`config.mk`:
```
export PLATFORM = ihp-sg13g2
export DESIGN_NAME = data_ready_pipe
export DESIGN_NICKNAME = d
export VERILOG_FILES = /design/src/rtl/data_if_pkg.sv /design/src/rtl/data_ready_pipe.sv
export SDC_FILE = /design/constraint.sdc
export NUM_CORES = 1
export LEC_CHECK = 0
export ABC_AREA = 1
export BUFFER_PORTS_ARGS = -buffer_cell sg13g2_buf_2
export CORE_MARGIN = 25
export CORE_UTILIZATION = 30
export CTS_BUF_LIST = sg13g2_buf_2
export DETAILED_ROUTE_END_ITERATION = 7
export PLACE_DENSITY = 0.56
export SLEW_MARGIN = 0
export SYNTH_ARGS = -nofsm -noshare
export SYNTH_HDL_FRONTEND = slang
export SYNTH_SLANG_ARGS = --single-unit
```
`constraint.sdc`:
```
create_clock -name clock -period 1 [get_ports clock]
set_input_delay 0.2 -clock clock [delete_from_list [all_inputs] [get_ports clock]]
set_output_delay 0.2 -clock clock [all_outputs]
set_load 0.005 [all_outputs]
```
`src/rtl/data_if_pkg.sv`:
```
// data_if_pkg: shared state encoding and occupancy constants for the valid/ready stream stages
package data_if_pkg;
   typedef enum logic [1:0] {EMPTY = 2'd0, HALF = 2'd1, FULL = 2'd2} pipe_state_e;
   localparam logic [1:0] OCC_EMPTY = 2'd0;
   localparam logic [1:0] OCC_HALF  = 2'd1;
   localparam logic [1:0] OCC_FULL  = 2'd2;
   function automatic logic [1:0] occ_of(input pipe_state_e s);
      return (s == FULL) ? OCC_FULL : (s == HALF) ? OCC_HALF : OCC_EMPTY;
   endfunction
endpackage

```
`src/rtl/data_ready_pipe.sv`:
```
// data_ready_pipe: backward-registered valid/ready stage with a 2-entry skid buffer
//   clock, rst, clk_en                  : clock, sync active-high reset, cycle qualifier
//   from_up_vld/from_up_data/to_up_ready : upstream side, ready is a flop
//   to_down_vld/to_down_data/from_down_ready : downstream side, valid/data are flops
//   occupancy                           : beats held (0..2)
//   proto_err                           : sticky flag, upstream dropped or changed a stalled beat
module data_ready_pipe
   import data_if_pkg::*;
#(
   parameter int DSIZE = 8
) (
   input  logic             clock,
   input  logic             rst,
   input  logic             clk_en,
   input  logic             from_up_vld,
   input  logic [DSIZE-1:0] from_up_data,
   output logic             to_up_ready,
   input  logic             from_down_ready,
   output logic             to_down_vld,
   output logic [DSIZE-1:0] to_down_data,
   output logic [1:0]       occupancy,
   output logic             proto_err
);
   pipe_state_e      state_q, state_d;
   logic [DSIZE-1:0] main_q, main_d, skid_q, skid_d, shadow_q;
   logic             rdy_q, vld_q, pend_q, err_q, push, pop;
   logic [1:0]       occ_q;
   assign push = from_up_vld & rdy_q & clk_en;
   assign pop  = vld_q & from_down_ready & clk_en;
   always_comb begin
      state_d = state_q;
      main_d  = main_q;
      skid_d  = skid_q;
      case (state_q)
         EMPTY: if (push) begin
            state_d = HALF;
            main_d  = from_up_data;
         end
         HALF: begin
            if (push && !pop) begin
               state_d = FULL;
               skid_d  = from_up_data;
            end else if (push && pop) main_d = from_up_data;
            else if (pop) state_d = EMPTY;
         end
         FULL: if (pop) begin
            state_d = HALF;
            main_d  = skid_q;
            skid_d  = '0;
         end
         default: state_d = EMPTY;
      endcase
   end
   // Outputs are registered from the next state so no output depends combinationally on from_down_ready
   always_ff @(posedge clock) begin
      if (rst) begin
         state_q <= EMPTY;
         main_q  <= '0;
         skid_q  <= '0;
         rdy_q   <= 1'b0;
         vld_q   <= 1'b0;
         occ_q   <= OCC_EMPTY;
      end else if (clk_en) begin
         state_q <= state_d;
         main_q  <= main_d;
         skid_q  <= skid_d;
         rdy_q   <= state_d != FULL;
         vld_q   <= state_d != EMPTY;
         occ_q   <= occ_of(state_d);
      end
   end
   // A beat offered while ready was low must be re-offered unchanged on the next enabled cycle
   always_ff @(posedge clock) begin
      if (rst) begin
         pend_q   <= 1'b0;
         shadow_q <= '0;
         err_q    <= 1'b0;
      end else if (clk_en) begin
         pend_q   <= from_up_vld & ~rdy_q;
         shadow_q <= from_up_data;
         if (pend_q && (!from_up_vld || from_up_data != shadow_q)) err_q <= 1'b1;
      end
   end
   assign to_up_ready  = rdy_q;
   assign to_down_vld  = vld_q;
   assign to_down_data = main_q;
   assign occupancy    = occ_q;
   assign proto_err    = err_q;
endmodule
```
`ihp-sg13g2_excerpts/config.mk`:
```
# From ihp-sg13g2/config.mk (excerpt)
# The design's config.mk overrides what is set with ?=.
export DONT_USE_CELLS += \
sg13g2_lgcp_1 \
sg13g2_sighold \
sg13g2_slgcp_1 \
sg13g2_dfrbp_2
export CORE_MARGIN ?= 17.5
export PLACE_DENSITY ?= 0.65
export MIN_ROUTING_LAYER    ?= Metal2
export MAX_ROUTING_LAYER    ?= Metal5
```
`ihp-sg13g2_excerpts/tech.lef`:
```
# From ihp-sg13g2/lef/sg13g2_tech.lef (excerpt)
LAYER Metal1
  TYPE ROUTING ;
  DIRECTION HORIZONTAL ;
  PITCH 0.42 ;
  WIDTH 0.16 ;
END Metal1
LAYER Metal2
  TYPE ROUTING ;
  DIRECTION VERTICAL ;
  PITCH 0.48 ;
  WIDTH 0.20 ;
END Metal2
LAYER Metal3
  TYPE ROUTING ;
  DIRECTION HORIZONTAL ;
  PITCH 0.42 ;
  WIDTH 0.20 ;
END Metal3
LAYER Metal4
  TYPE ROUTING ;
  DIRECTION VERTICAL ;
  PITCH 0.48 ;
  WIDTH 0.20 ;
END Metal4
LAYER Metal5
  TYPE ROUTING ;
  DIRECTION HORIZONTAL ;
  PITCH 0.42 ;
  WIDTH 0.20 ;
END Metal5
# From ihp-sg13g2/lef/sg13g2_stdcell.lef (excerpt)
SITE CoreSite
  CLASS CORE ;
  SIZE 0.48 BY 3.78 ;
END CoreSite
```
`ihp-sg13g2_excerpts/setRC.tcl`:
```
# From ihp-sg13g2/setRC.tcl (excerpt)
# Resistance in kohm and capacitance in pF, per um of wire. Final timing uses extracted values instead.
set_layer_rc -layer Metal2 -resistance 2.53519E-03 -capacitance 1.69121E-04
set_layer_rc -layer Metal3 -resistance 1.54329E-03 -capacitance 1.82832E-04
set_layer_rc -layer Metal4 -resistance 6.31424E-04 -capacitance 1.66454E-04
set_layer_rc -layer Metal5 -resistance 6.84051E-04 -capacitance 8.57431E-05
set_wire_rc -signal -resistance 2.07259E-03 -capacitance 1.73072E-04
set_wire_rc -clock -resistance 2.48603E-03 -capacitance 1.44812E-04
```
`ihp-sg13g2_excerpts/cells.lib`:
```
/* An excerpt, not the whole library; the values are those that the flow read. Cells: for some kinds
   of gate, the type with the most instances after synthesis of the first run. It also covers part
   of the worst setup path after synthesis of the first run. Some of that path's arcs have their
   delay table, in full. The other tables are samples, cut to their first index points. Other cells,
   attributes and tables are omitted. */
/* ihp-sg13g2/lib/sg13g2_stdcell_typ_1p20V_25C.lib */
library (sg13g2_stdcell_typ_1p20V_25C) {
  delay_model : table_lookup;
  capacitive_load_unit (1,pf);
  leakage_power_unit : "1pW";
  time_unit : "1ns";
  voltage_unit : "1V";
  input_threshold_pct_fall : 50;
  input_threshold_pct_rise : 50;
  nom_temperature : 25;
  nom_voltage : 1.2;
  output_threshold_pct_fall : 50;
  output_threshold_pct_rise : 50;
  slew_lower_threshold_pct_fall : 20;
  slew_lower_threshold_pct_rise : 20;
  slew_upper_threshold_pct_fall : 80;
  slew_upper_threshold_pct_rise : 80;
  operating_conditions (sg13g2_stdcell_typ_1p20V_25C) {
    process : 1;
    temperature : 25;
    voltage : 1.2;
  }
  lu_table_template (TIMING_DELAY_7x7ds1) {
    variable_1 : input_net_transition;
    variable_2 : total_output_net_capacitance;
  }
  power_lut_template (passive_POWER_7x1ds1) {
    variable_1 : input_transition_time;
  }
  cell (sg13g2_buf_4) {
    area : 14.5152;
    pin (X) {
      direction : "output";
      function : "A";
      max_capacitance : 1.2;
      timing () {
        related_pin : "A";
        timing_sense : positive_unate;
        timing_type : combinational;
        cell_fall (TIMING_DELAY_7x7ds1) {
          index_1 ("0.0186, 0.0966, 0.174, 0.3294, 0.6408, 1.263, 2.5074");
          index_2 ("0.001, 0.0936, 0.156, 0.2592, 0.432, 0.72, 1.2");
          values ( \
            "0.0624446, 0.126646, 0.162059, 0.219971, 0.3164, 0.47678, 0.744084", \
            "0.0998451, 0.165055, 0.200625, 0.258456, 0.354944, 0.515315, 0.782426", \
            "0.124525, 0.191821, 0.227359, 0.285247, 0.381483, 0.541902, 0.809068", \
            "0.159644, 0.231784, 0.267445, 0.325087, 0.421314, 0.581694, 0.848629", \
            "0.206049, 0.287523, 0.324136, 0.381138, 0.476863, 0.636349, 0.903047", \
            "0.260422, 0.356317, 0.393672, 0.451581, 0.546171, 0.704788, 0.970741", \
            "0.316414, 0.433542, 0.476436, 0.536923, 0.632485, 0.792146, 1.05667" \
          );
        }
      }
    }
    pin (A) {
      direction : "input";
      capacitance : 0.00370215;
    }
  }
  cell (sg13g2_dfrbpq_1) {
    area : 48.9888;
    cell_leakage_power : 510.516;
    pin (Q) {
      direction : "output";
      function : "IQ";
      max_capacitance : 0.3;
      timing () {
        related_pin : "CLK";
        timing_sense : non_unate;
        timing_type : rising_edge;
        cell_rise (TIMING_DELAY_7x7ds1) {
          index_1 ("0.0186, 0.0966, 0.174, 0.3294, 0.6408, 1.263, 2.5074");
          index_2 ("0.001, 0.0234, 0.039, 0.0648, 0.108, 0.18, 0.3");
          values ( \
            "0.156312, 0.221556, 0.264872, 0.336742, 0.456284, 0.655461, 0.98727", \
            "0.193883, 0.259702, 0.303134, 0.374646, 0.494267, 0.693571, 1.02603", \
            "0.219552, 0.28525, 0.328671, 0.400172, 0.519756, 0.718981, 1.05283", \
            "0.258003, 0.323679, 0.367198, 0.438686, 0.558207, 0.75734, 1.0894", \
            "0.313349, 0.378983, 0.422406, 0.494019, 0.613563, 0.812697, 1.14462", \
            "0.389671, 0.455303, 0.498808, 0.570266, 0.689911, 0.889149, 1.22102", \
            "0.492522, 0.55849, 0.601935, 0.673454, 0.793027, 0.992345, 1.32417" \
          );
        }
      }
    }
    pin (CLK) {
      direction : "input";
      capacitance : 0.00276968;
      internal_power () {
        rise_power (passive_POWER_7x1ds1) {
          index_1 ("0.0186, 0.0966, 0.174");
          values ( \
            "0.0110468, 0.0106605, 0.0106869" \
          );
        }
      }
    }
    pin (D) {
      direction : "input";
      capacitance : 0.00141962;
    }
    pin (RESET_B) {
      direction : "input";
      capacitance : 0.00508666;
    }
    ff (IQ,IQN) {
      clear : "RESET_B'";
      clocked_on : "CLK";
      next_state : "D";
    }
  }
  cell (sg13g2_nand2_1) {
    area : 7.2576;
    cell_leakage_power : 81.2456;
    pin (Y) {
      direction : "output";
      function : "!(A*B)";
      max_capacitance : 0.3;
    }
    pin (A) {
      direction : "input";
      capacitance : 0.00288593;
    }
    pin (B) {
      direction : "input";
      capacitance : 0.00297812;
    }
  }
  cell (sg13g2_nand2_2) {
    area : 10.8864;
    pin (Y) {
      direction : "output";
      function : "!(A*B)";
      max_capacitance : 0.6;
      timing () {
        related_pin : "A";
        timing_sense : negative_unate;
        timing_type : combinational;
        cell_rise (TIMING_DELAY_7x7ds1) {
          index_1 ("0.0186, 0.0966, 0.174, 0.3294, 0.6408, 1.263, 2.5074");
          index_2 ("0.001, 0.0468, 0.078, 0.1296, 0.216, 0.36, 0.6");
          values ( \
            "0.0204448, 0.0866931, 0.130066, 0.201709, 0.321519, 0.521535, 0.854174", \
            "0.0389719, 0.129352, 0.17423, 0.246253, 0.366263, 0.566894, 0.898911", \
            "0.0479238, 0.162963, 0.213153, 0.287989, 0.408361, 0.608127, 0.94122", \
            "0.0586559, 0.215349, 0.278572, 0.365618, 0.493871, 0.696396, 1.0294", \
            "0.0700427, 0.290943, 0.376267, 0.490198, 0.644725, 0.866484, 1.20814", \
            "0.0791267, 0.387389, 0.510154, 0.665455, 0.870482, 1.14542, 1.53377", \
            "0.0791996, 0.503868, 0.678895, 0.90381, 1.19155, 1.56492, 2.05927" \
          );
        }
      }
    }
    pin (A) {
      direction : "input";
      capacitance : 0.00559162;
    }
    pin (B) {
      direction : "input";
      capacitance : 0.00571313;
    }
  }
  cell (sg13g2_nor2_1) {
    area : 7.2576;
    cell_leakage_power : 82.9235;
    pin (Y) {
      direction : "output";
      function : "!(A+B)";
      max_capacitance : 0.3;
    }
    pin (A) {
      direction : "input";
      capacitance : 0.00304068;
    }
    pin (B) {
      direction : "input";
      capacitance : 0.00291906;
    }
  }
}
```
## Use of the excerpt's cells after synthesis of the first run

Instances and area:

| cell | number | area of all instances (um2) |
|---|---|---|
| nor2_1 | 35 | 254.0 |
| dfrbpq_1 | 30 | 1,469.7 |
| nand2_1 | 26 | 188.7 |
| nand2_2 | 13 | 141.5 |
| buf_4 | 3 | 43.5 |
| other types (18) | 98 | 845.5 |
| total | 205 | 2,943.0 |

## Cell delays on the worst setup path before layout of the first run

No wires, ideal clock.

| launch | value |
|---|---|
| kind | register -> register |
| launch clock arrival | 0.0000 ns |

Arc by arc:

| cell | pins | edges | input transition (ns) | load (pF) | arc delay (ns) | output arrival (ns) |
|---|---|---|---|---|---|---|
| dfrbpq_1 | CLK to Q | rise to rise | 0.0000 | 0.0233 | 0.2123 | 0.2123 |
| nor2_2 | A to Y | rise to fall | 0.1029 | 0.0300 | 0.1036 | 0.3158 |
| o21ai_1 | A2 to Y | fall to rise | 0.0725 | 0.0215 | 0.2271 | 0.5429 |
| nand2_2 | B to Y | rise to fall | 0.2445 | 0.0064 | 0.0955 | 0.6384 |
| buf_4 | A to X | fall to fall | 0.0574 | 0.0416 | 0.1094 | 0.7478 |
| nand2_2 | A to Y | fall to rise | 0.0468 | 0.0057 | 0.0348 | 0.7826 |
| nand2_2 | A to Y | rise to fall | 0.0272 | 0.0028 | 0.0342 | 0.8168 |
| nor2_1 | B to Y | fall to rise | 0.0261 | 0.0014 | 0.0401 | 0.8569 |

| end of the path | value |
|---|---|
| data arrival time | 0.8569 ns |
| data required time | 0.8801 ns |
| setup slack | 0.0232 ns |

==> results of run 1 <==
==> synthesized netlist by cell type (2+ instances only) <==
| master | count | share of area |
|---|---|---|
| nand2_1 | 26 | 0.064 |
| buf_4 | 3 | 0.015 |
| buf_1 | 2 | 0.0049 |
| o21ai_1 | 21 | 0.065 |
| nand2_2 | 13 | 0.048 |
| nor2b_1 | 2 | 0.0062 |
| dfrbpq_1 | 30 | 0.50 |
| nor2_1 | 35 | 0.086 |
| inv_1 | 25 | 0.046 |
| nand3_1 | 6 | 0.018 |
| nor3_1 | 9 | 0.028 |
| xnor2_1 | 3 | 0.015 |
| a21oi_1 | 20 | 0.062 |
==> power by group through the flow <==
stage | combinational, mW | sequential, mW | clock (mW)
after floorplan | 0.171 | 1.75 | 0
after global placement | 0.275 | 1.75 | 0
after detailed placement | 0.277 | 1.75 | 0
after CTS | 0.278 | 1.73 | 0.491
after global routing | 0.332 | 1.73 | 0.543
final | 0.288 | 1.73 | 0.466
==> state kept, by name (all words and copies together), names as in the netlist <==
name / count
shadow_q: 8
skid_q: 8
to_down_data: 8
occupancy: 1
pend_q: 1
proto_err: 1
state_q: 1
to_down_vld: 1
to_up_ready: 1
==> area by class of cell <==
class                           count  area [um2]  share of cell area
Multi-Input combinational cell    140        1250               0.340
Clock inverter                      2        10.9             0.00297
Tie cell                           30         218              0.0594
Clock buffer                        9        81.6              0.0223
Sequential cell                    30        1470               0.402
Timing Repair Buffer               49         457               0.125
Inverter                           28         178              0.0485
==> critical path, delay by kind of cell (launching register included) <==
kind | cells | cell delay (ns)
AND/OR/NAND/NOR | 8 | 0.51
buffers and inverters | 1 | 0.11
flip-flops | 1 | 0.19
==> stage by stage <==
stage / power [mW] / std cells / instance area, um2 / setup TNS (ns) / hold slack [ns]
after floorplan: 1.92 / 234 / 3150 / 0 / 0.259
after global placement: 2.03 / 275 / 3490 / -0.108 / 0.292
after detailed placement: 2.03 / 275 / 3490 / -0.250 / 0.297
after CTS: 2.50 / 286 / 3590 / 0 / 0.132
after global routing: 2.61 / 288 / 3670 / -0.0984 / 0.109
final: 2.48 / 288 / 3670 / 0 / 0.142
==> how the worst max path moves through the flow <==
stage                  from  slack [ns]              end
2_1_floorplan    state_q[0]        0.02        skid_q[1]
3_3_place_gp         clk_en       -0.03      shadow_q[6]
3_5_place_dp         clk_en       -0.05      shadow_q[6]
4_1_cts        occupancy[1]        0.03  to_down_data[2]
5_1_grt          state_q[0]       -0.02  to_down_data[3]
6_report        to_up_ready        0.06        skid_q[7]
==> routing by layer <==
metal,global-route usage,share of wire,routed length [um],up-vias
Metal3,0.0677,0.47,2610,8
Metal4,0,0.0043,24,0
Metal1,-,-,-,806
Metal2,0.0848,0.52,2910,620
Metal5,0,0,0,-
==> cells by family (layout without fill, tap and decap cells) <==
logic type / after synthesis / count (layout) / share of synthesized area
other cells: 1 / 30 / 0.00247
compound gates: 42 / 42 / 0.131
flops: 30 / 30 / 0.499
xor+xnor: 4 / 4 / 0.0197
simple gates: 94 / 94 / 0.261
buf+inv: 34 / 88 / 0.0863
==> repair_timing <==
| action | in CTS | in global routing |
|---|---|---|
| setup buffers | 0 | 2 |
| gates resized for setup | 0 | 16 |
| endpoints found under the setup margin | 0 | 16 |
==> impl_metrics.toml, run 1 <==
[status]
status = "completed"

[timing]
clk_skew_ns = 0.0130
max_freq_mhz = 1060
layout_min_cycle_time_ns = 0.940
timing_worst_slew_pin_value_ns = 0.191
number_of_max_fanout_violations_in_the_final_report = 0
layout_setup_ws_ns = 0.0599
max_slew_margin = 0.924
final_max_slew_viol_count = 0
setup_viol = 0
hold_viol_final = 0
unrepaired_setup_endpoints_after_global_routing = "yes"
period_share = 0.940

[placed_design]
gp_routability_congestion = 0.483
pre_cts_slack_ns = -0.0544
detailed_place_hpwl_um = 4430
buffer_ports.inserted = 25

[clock_network]
number_of_h_tree_levels = 3
clk_latency_ns = 0.25
tritoncts.num_buffers = 9
clockRootBuffer = "buf_2"
holdBufCountCts = 0
ctsLongestPathBuffers = 2
clk_pin_slew_ns = 0.06
cts_tree = "done"
cts.sinks = 30

[job]
max_cap_violations = 0

[power]
power_density_nw_per_um2 = 678
comb_power_share = 0.116
clockPowerShare = 0.187
cellInternalPower_mw = 2.01
seq_power_share = 0.697
switchingPower_uw = 476
peakVddDrop_mv = 9.40
power_switching_share = 0.192
total_leakage_power_nw = 359

[layout]
filler_cell_count = 634
finish.net_count = 301
number_of_diodes = 0
layout.cells.most_common = "buf_2"
final_core_utilization = 0.394
layout-area-overhead-vs-synth_pct = 24.5
fraction_of_final_layout_cells_with_drive_strength_greater_than_1 = 0.236
layout.cells.most_common_list = "buf_2 (35), nor2_1 (31), tiehi (30), dfrbpq_1 (28), inv_1 (26)"

[drt]
postRouteAntennaNets = 0
total_via_count_in_the_routed_design = 1434
wirelength_per_cell_um = 19.2
dr.first_iter.drc_count = 87
post_drt_via_cell_ratio = 4.98
drt_pre_antenna_iters = 3
route.detailed.drc = 0
routed_wirelength_um = 5540

[setup_path]
worstSetupStartpointType = "register"
crit_path_end_kind = "register"
worst_r2r_startpoint = "to_up_ready"
arrival_ns = 1.07
timing.critical_path.fanout_max = 8
regToRegEndpoint = "skid_q[7]"
r2r.worst_path.cells = 9
path_cells = "nand3_1 -> nor2_1 -> nand2_2 -> nand2_2 -> nand2_2 -> buf_8 -> nand2_2 -> nand2_2 -> nor2_2"
cp_common_cell = "nand2_2"
reg_to_reg_setup_timing_slack_ns = 0.06
slowest_stage = "dfrbpq_1"
critPathMaxStageDelay_ns = 0.19
worstSetupPathType = "reg2reg"
critPathRequiredTime_ns = 1.13

[worst_hold_path]
hold_path_end = "to_down_data[7]"
hold_path.class = "in2reg"
holdCritStartpoint = "rst"
worst_hold_path_cells = 2

[floorplan]
fp.dieW_um = 149
floorplan.die.height_um = 149
fp.coreArea_um2 = 9300
die-area_um2 = 22200
rows = 25
tap-cell-count = 0
start_util = 0.316
boundaryPins = 26

[global_route]
grt_first_pass_wirelength_um = 8920
grt_antenna_before_repair = 0
grt_start_max_net_pins = 9
via_count_of_the_first_global_routing_pass = 1519
grt_util_all_layers = 0.0377
overflow = 0

[logic_synthesis]
mappedNetlistArea_um2 = 2940
yosys_register_bits = 30
post_synth.cell_area_avg_um2 = 14.4
yosysUniqueCellTypes = 23
synth_cells = 205
synth_sequential_area_ratio = 0.499
synth_ff_type = "dfrbpq_1"
synth.yosys.warnings = 1
Note: power is estimated with default switching activity, not from simulation.
==> inputs of run 2 (changes only) <==
--- a/config.mk
+++ b/config.mk
@@ -12,6 +12,7 @@
 export CTS_BUF_LIST = sg13g2_buf_2
 export DETAILED_ROUTE_END_ITERATION = 7
 export PLACE_DENSITY = 0.56
+export REMOVE_ABC_BUFFERS = 1
 export SLEW_MARGIN = 0
 export SYNTH_ARGS = -nofsm -noshare
 export SYNTH_HDL_FRONTEND = slang
==> impl_metrics.toml, run 2 (same netlist as run 1, synthesis figures left out) <==
[status]
status = "completed"

[timing]
fin_worst_hold_slack_ns = 0.147
max_slew_margin = 0.931
max_freq_mhz = 1070
unrepaired_setup_endpoints_after_global_routing = "yes"
final_max_slew_viol_count = 0
hold_viol_final = 0
layout_setup_ws_ns = 0.0684
timing_worst_slew_pin_value_ns = 0.172
setup_viol = 0
layout_min_cycle_time_ns = 0.932
number_of_max_fanout_violations_in_the_final_report = 0
period_share = 0.932
clk_skew_ns = 0.00659

[floorplan]
fp.dieW_um = 149
tap-cell-count = 0
fp.coreArea_um2 = 9300
rows = 25
boundaryPins = 26
die-area_um2 = 22200
start_util = 0.316
floorplan.die.height_um = 149

[setup_path]
worstSetupPathType = "reg2reg"
regToRegEndpoint = "to_down_data[1]"
arrival_ns = 1.06
critPathRequiredTime_ns = 1.13
worstSetupStartpointType = "register"
worst_r2r_startpoint = "occupancy[1]"
timing.critical_path.fanout_max = 7
r2r.worst_path.cells = 6
reg_to_reg_setup_timing_slack_ns = 0.07
crit_path_end_kind = "register"

[placed_design]
pre_cts_slack_ns = -0.0489
gp_routability_congestion = 0.491
detailed_place_hpwl_um = 4460
buffer_ports.inserted = 25

[global_route]
via_count_of_the_first_global_routing_pass = 1502
grt_first_pass_wirelength_um = 9070
grt_most_used_layer = "Metal2"
grtUsagemetal2 = 0.0887
grt_antenna_before_repair = 0
grt_start_max_net_pins = 9
global_route.usage.metal3 = 0.0645
grt_util_all_layers = 0.0377
overflow = 0
gr-usage-metal4 = 0

[layout]
fraction_of_final_layout_cells_with_drive_strength_greater_than_1 = 0.222
layout-area-overhead-vs-synth_pct = 24.0
final_core_utilization = 0.392
layout.cells.most_common = "buf_2"
layout.cells.most_common_list = "buf_2 (36), nor2_1 (34), tiehi (30), dfrbpq_1 (28), inv_1 (27)"
finish.net_count = 301
number_of_diodes = 0
filler_cell_count = 631

[clock_network]
clk_latency_ns = 0.24
tritoncts.num_buffers = 9
number_of_h_tree_levels = 3
ctsLongestPathBuffers = 2
clockRootBuffer = "buf_2"
cts_tree = "done"
clk_pin_slew_ns = 0.06
cts.sinks = 30

[drt]
drt_pre_antenna_iters = 4
routed_wirelength_um = 5540
wirelength_per_cell_um = 19.2
post_drt_via_cell_ratio = 4.91
route.detailed.drc = 0
dr.first_iter.drc_count = 83
total_via_count_in_the_routed_design = 1414
postRouteAntennaNets = 0

[power]
power_density_nw_per_um2 = 681
total_leakage_power_nw = 362
power_mw = 2.48
peakVddDrop_mv = 5.68

[worst_hold_path]
hold_path_end = "skid_q[1]"
holdCritStartpoint = "from_up_data[1]"
hold_path.class = "in2reg"
worst_hold_path_cells = 3

[job]
max_cap_violations = 0
==> run 2: worst max-delay path by stage <==
stage | end | cells past startpoint | from
2_1_floorplan | skid_q[2] | 8 | occupancy[1]
3_3_place_gp | to_down_data[3] | 9 | clk_en
3_5_place_dp | to_down_data[3] | 9 | clk_en
4_1_cts | to_down_data[3] | 7 | state_q[0]
5_1_grt | to_down_data[1] | 6 | occupancy[1]
6_report | to_down_data[1] | 6 | occupancy[1]
==> run 2: area by class of cell <==
type,instances,area [um2],area share
multi-input cells,140,1230,0.337
flip-flops and latches,30,1470,0.404
clock buffers,9,81.6,0.0224
tie cells,30,218,0.0597
repair buffers,49,459,0.126
inverters,28,176,0.0482
clock inverters,2,10.9,0.00298
==> run 2: metal layers <==
layer / share of wire / routed length (um)
Metal2: 0.50 / 2750
Metal3: 0.49 / 2710
Metal4: 0.016 / 89
Metal5: 0 / 0
==> run 2: repair_timing <==
item                                    in CTS  in global routing
setup buffers                                0                  1
endpoints found under the setup margin       0                 14
hold buffers                                 0                  0
resized for setup                            0                  9
==> run 2: worst max-delay path: stages (launching register included) <==
cell      delay (ns)
dfrbpq_2        0.20
buf_1           0.09
o21ai_1         0.15
nand2_2         0.13
buf_8           0.11
nor2_1          0.07
nor3_1          0.05
==> run 2: metrics by stage <==
stage	std cells	cell area, um2	setup TNS (ns)
global route	288	3650	-0.0182
CTS	287	3610	0
global placement	276	3510	-0.0142
floorplan	228	3070	-0.716
detailed placement	276	3510	-0.256
finish	288	3650	0
==> run 2: power breakdown <==
group	internal, mW	switching (mW)
combinational	0.120	0.164
clock	0.182	0.287
sequential	1.70	0.0252
total	2.01	0.476
==> inputs of run 3 (changes only) <==
--- a/config.mk
+++ b/config.mk
@@ -7,11 +7,10 @@
 export LEC_CHECK = 0
 export ABC_AREA = 1
 export BUFFER_PORTS_ARGS = -buffer_cell sg13g2_buf_2
-export CORE_MARGIN = 25
-export CORE_UTILIZATION = 30
+export CORE_UTILIZATION = 50
 export CTS_BUF_LIST = sg13g2_buf_2
 export DETAILED_ROUTE_END_ITERATION = 7
-export PLACE_DENSITY = 0.56
+export PLACE_DENSITY = 0.79
 export REMOVE_ABC_BUFFERS = 1
 export SLEW_MARGIN = 0
 export SYNTH_ARGS = -nofsm -noshare
==> constraint.sdc (replaced) <==
create_clock -name clock -period 1.2 [get_ports clock]
set_input_delay 0.24 -clock clock [delete_from_list [all_inputs] [get_ports clock]]
set_output_delay 0.24 -clock clock [all_outputs]
set_load 0.005 [all_outputs]
==> impl_metrics.toml, run 3 (same netlist as run 1, synthesis figures left out) <==
[layout]
finish.net_count = 290
layout-area-overhead-vs-synth_pct = 18.7
number_of_diodes = 0
fraction_of_final_layout_cells_with_drive_strength_greater_than_1 = 0.188
final_core_utilization = 0.637
filler_cell_count = 317
layout.cells.most_common = "nor2_1"
layout.cells.most_common_list = "nor2_1 (35), buf_2 (34), dfrbpq_1 (30), tiehi (30), inv_1 (27)"
finish.instance_area_um2 = 3490
finalNonFillerCells = 277

[setup_path]
crit_path_end_kind = "register"
critPathRequiredTime_ns = 1.31
r2r.worst_path.cells = 9
worstSetupPathType = "reg2reg"
worstSetupStartpointType = "register"
worst_r2r_startpoint = "to_up_ready"
arrival_ns = 1.16
reg_to_reg_setup_timing_slack_ns = 0.16
regToRegEndpoint = "skid_q[7]"
timing.critical_path.fanout_max = 8

[floorplan]
die-area_um2 = 12500
start_util = 0.537
rows = 19
boundaryPins = 26
fp.dieW_um = 112
floorplan.die.height_um = 112
fp.coreArea_um2 = 5480
tap-cell-count = 0

[timing]
period_share = 0.869
layout_min_cycle_time_ns = 1.04
setup_viol = 0
setup-tns-final_ns = 0
hold_viol_final = 0
unrepaired_setup_endpoints_after_global_routing = "no"
number_of_max_fanout_violations_in_the_final_report = 0
clk_skew_ns = 0.00894
max_freq_mhz = 959
max_slew_margin = 0.910
final_max_slew_viol_count = 0
timing_worst_slew_pin_value_ns = 0.226

[power]
seq_power_share = 0.712
total_leakage_power_nw = 134
power_switching_share = 0.183
comb_power_share = 0.105
switchingPower_uw = 371
clockPowerShare = 0.183
cellInternalPower_mw = 1.66
power_density_nw_per_um2 = 581
peakVddDrop_mv = 5.14

[clock_network]
clockRootBuffer = "buf_2"
ctsLongestPathBuffers = 2
holdBufCountCts = 0
cts_resized = 0
clk_pin_slew_ns = 0.05
cts_tree = "done"
number_of_h_tree_levels = 3
clk_latency_ns = 0.24
cts.sinks = 30
tritoncts.num_buffers = 9
post-cts-setup-buffer-count = 0

[drt]
post_drt_via_cell_ratio = 4.95
routed_wirelength_um = 4880
postRouteAntennaNets = 0
drt_pre_antenna_iters = 4
dr.first_iter.drc_count = 52
route.detailed.drc = 0
wirelength_per_cell_um = 17.6
total_via_count_in_the_routed_design = 1371

[global_route]
overflow = 0
via_count_of_the_first_global_routing_pass = 1441
grt_start_max_net_pins = 9
grt_antenna_before_repair = 0
grt_first_pass_wirelength_um = 8320
grt_util_all_layers = 0.0609

[placed_design]
gp_routability_congestion = 0.487
buffer_ports.inserted = 25
dp.cells = 266
detailed_place.area_um2 = 3400
detailed_place_hpwl_um = 3940

[status]
status = "completed"

[worst_hold_path]
worst_hold_path_cells = 2
hold_path_end = "to_up_ready"
holdCritStartpoint = "rst"
hold_path.class = "in2reg"

[job]
max_cap_violations = 0
[run 3: cell count changes in the layout (fill, tap and decap cells not counted), moves of 2 or more]
cell / previous run / this run
nand2_1: 24 / 26
buf_8: 2 / 0
nand2_2: 15 / 13
buf_1: 17 / 12
dfrbpq_1: 28 / 30
dfrbpq_2: 2 / 0
buf_4: 3 / 1
buf_2: 36 / 34
[run 3: through the flow]
stage	power [mW]	hold slack, ns	worst slack, ns
floorplan	1.58	0.276	0.0911
global placement	1.67	0.281	0.0802
detailed placement	1.68	0.297	0.0588
CTS	2.05	0.159	0.157
global route	2.13	0.135	0.0343
finish	2.03	0.169	0.158
[run 3: layer usage]
metal | global-route usage | up-vias | routed length (um)
Metal4 | 0 | 0 | 28
Metal5 | 0 | - | 0
Metal3 | 0.0969 | 12 | 2280
Metal1 | - | 786 | -
Metal2 | 0.153 | 573 | 2580
[run 3: final cells by class]
cell class / count / area, um2 / area share
clock buffer: 9 / 81.6 / 0.0234
clock inverter: 2 / 10.9 / 0.00312
inverter: 28 / 172 / 0.0494
multi-input combinational: 140 / 1210 / 0.347
sequential: 30 / 1470 / 0.421
tie: 30 / 218 / 0.0623
timing repair buffer: 38 / 328 / 0.0940
[run 3: critical path, stage by stage, from the launching register on]
cell,delay (ns)
dfrbpq_1,0.21
nand3_1,0.10
nor2_1,0.08
nand2_1,0.11
nand2_2,0.07
nand2_2,0.08
buf_4,0.12
nand2_2,0.04
nand2_2,0.04
nor2_1,0.06
[run 3: power groups by stage]
stage / clock network, mW / logic, mW / registers [mW]
detailed placement: 0 / 0.212 / 1.46
global placement: 0 / 0.209 / 1.46
floorplan: 0 / 0.126 / 1.46
global route: 0.438 / 0.245 / 1.45
CTS: 0.390 / 0.213 / 1.44
finish: 0.371 / 0.213 / 1.44
[run 3: how the worst max path moves through the flow]
stage / startpoint / endpoint / slack (ns) / depth (start not counted)
after floorplan: occupancy[1] / skid_q[2] / 0.09 / 8
after global placement: clk_en / to_down_data[5] / 0.08 / 8
after detailed placement: clk_en / skid_q[3] / 0.06 / 9
after CTS: to_up_ready / skid_q[7] / 0.16 / 9
after global routing: occupancy[1] / to_down_data[4] / 0.03 / 7
final: to_up_ready / skid_q[7] / 0.16 / 9
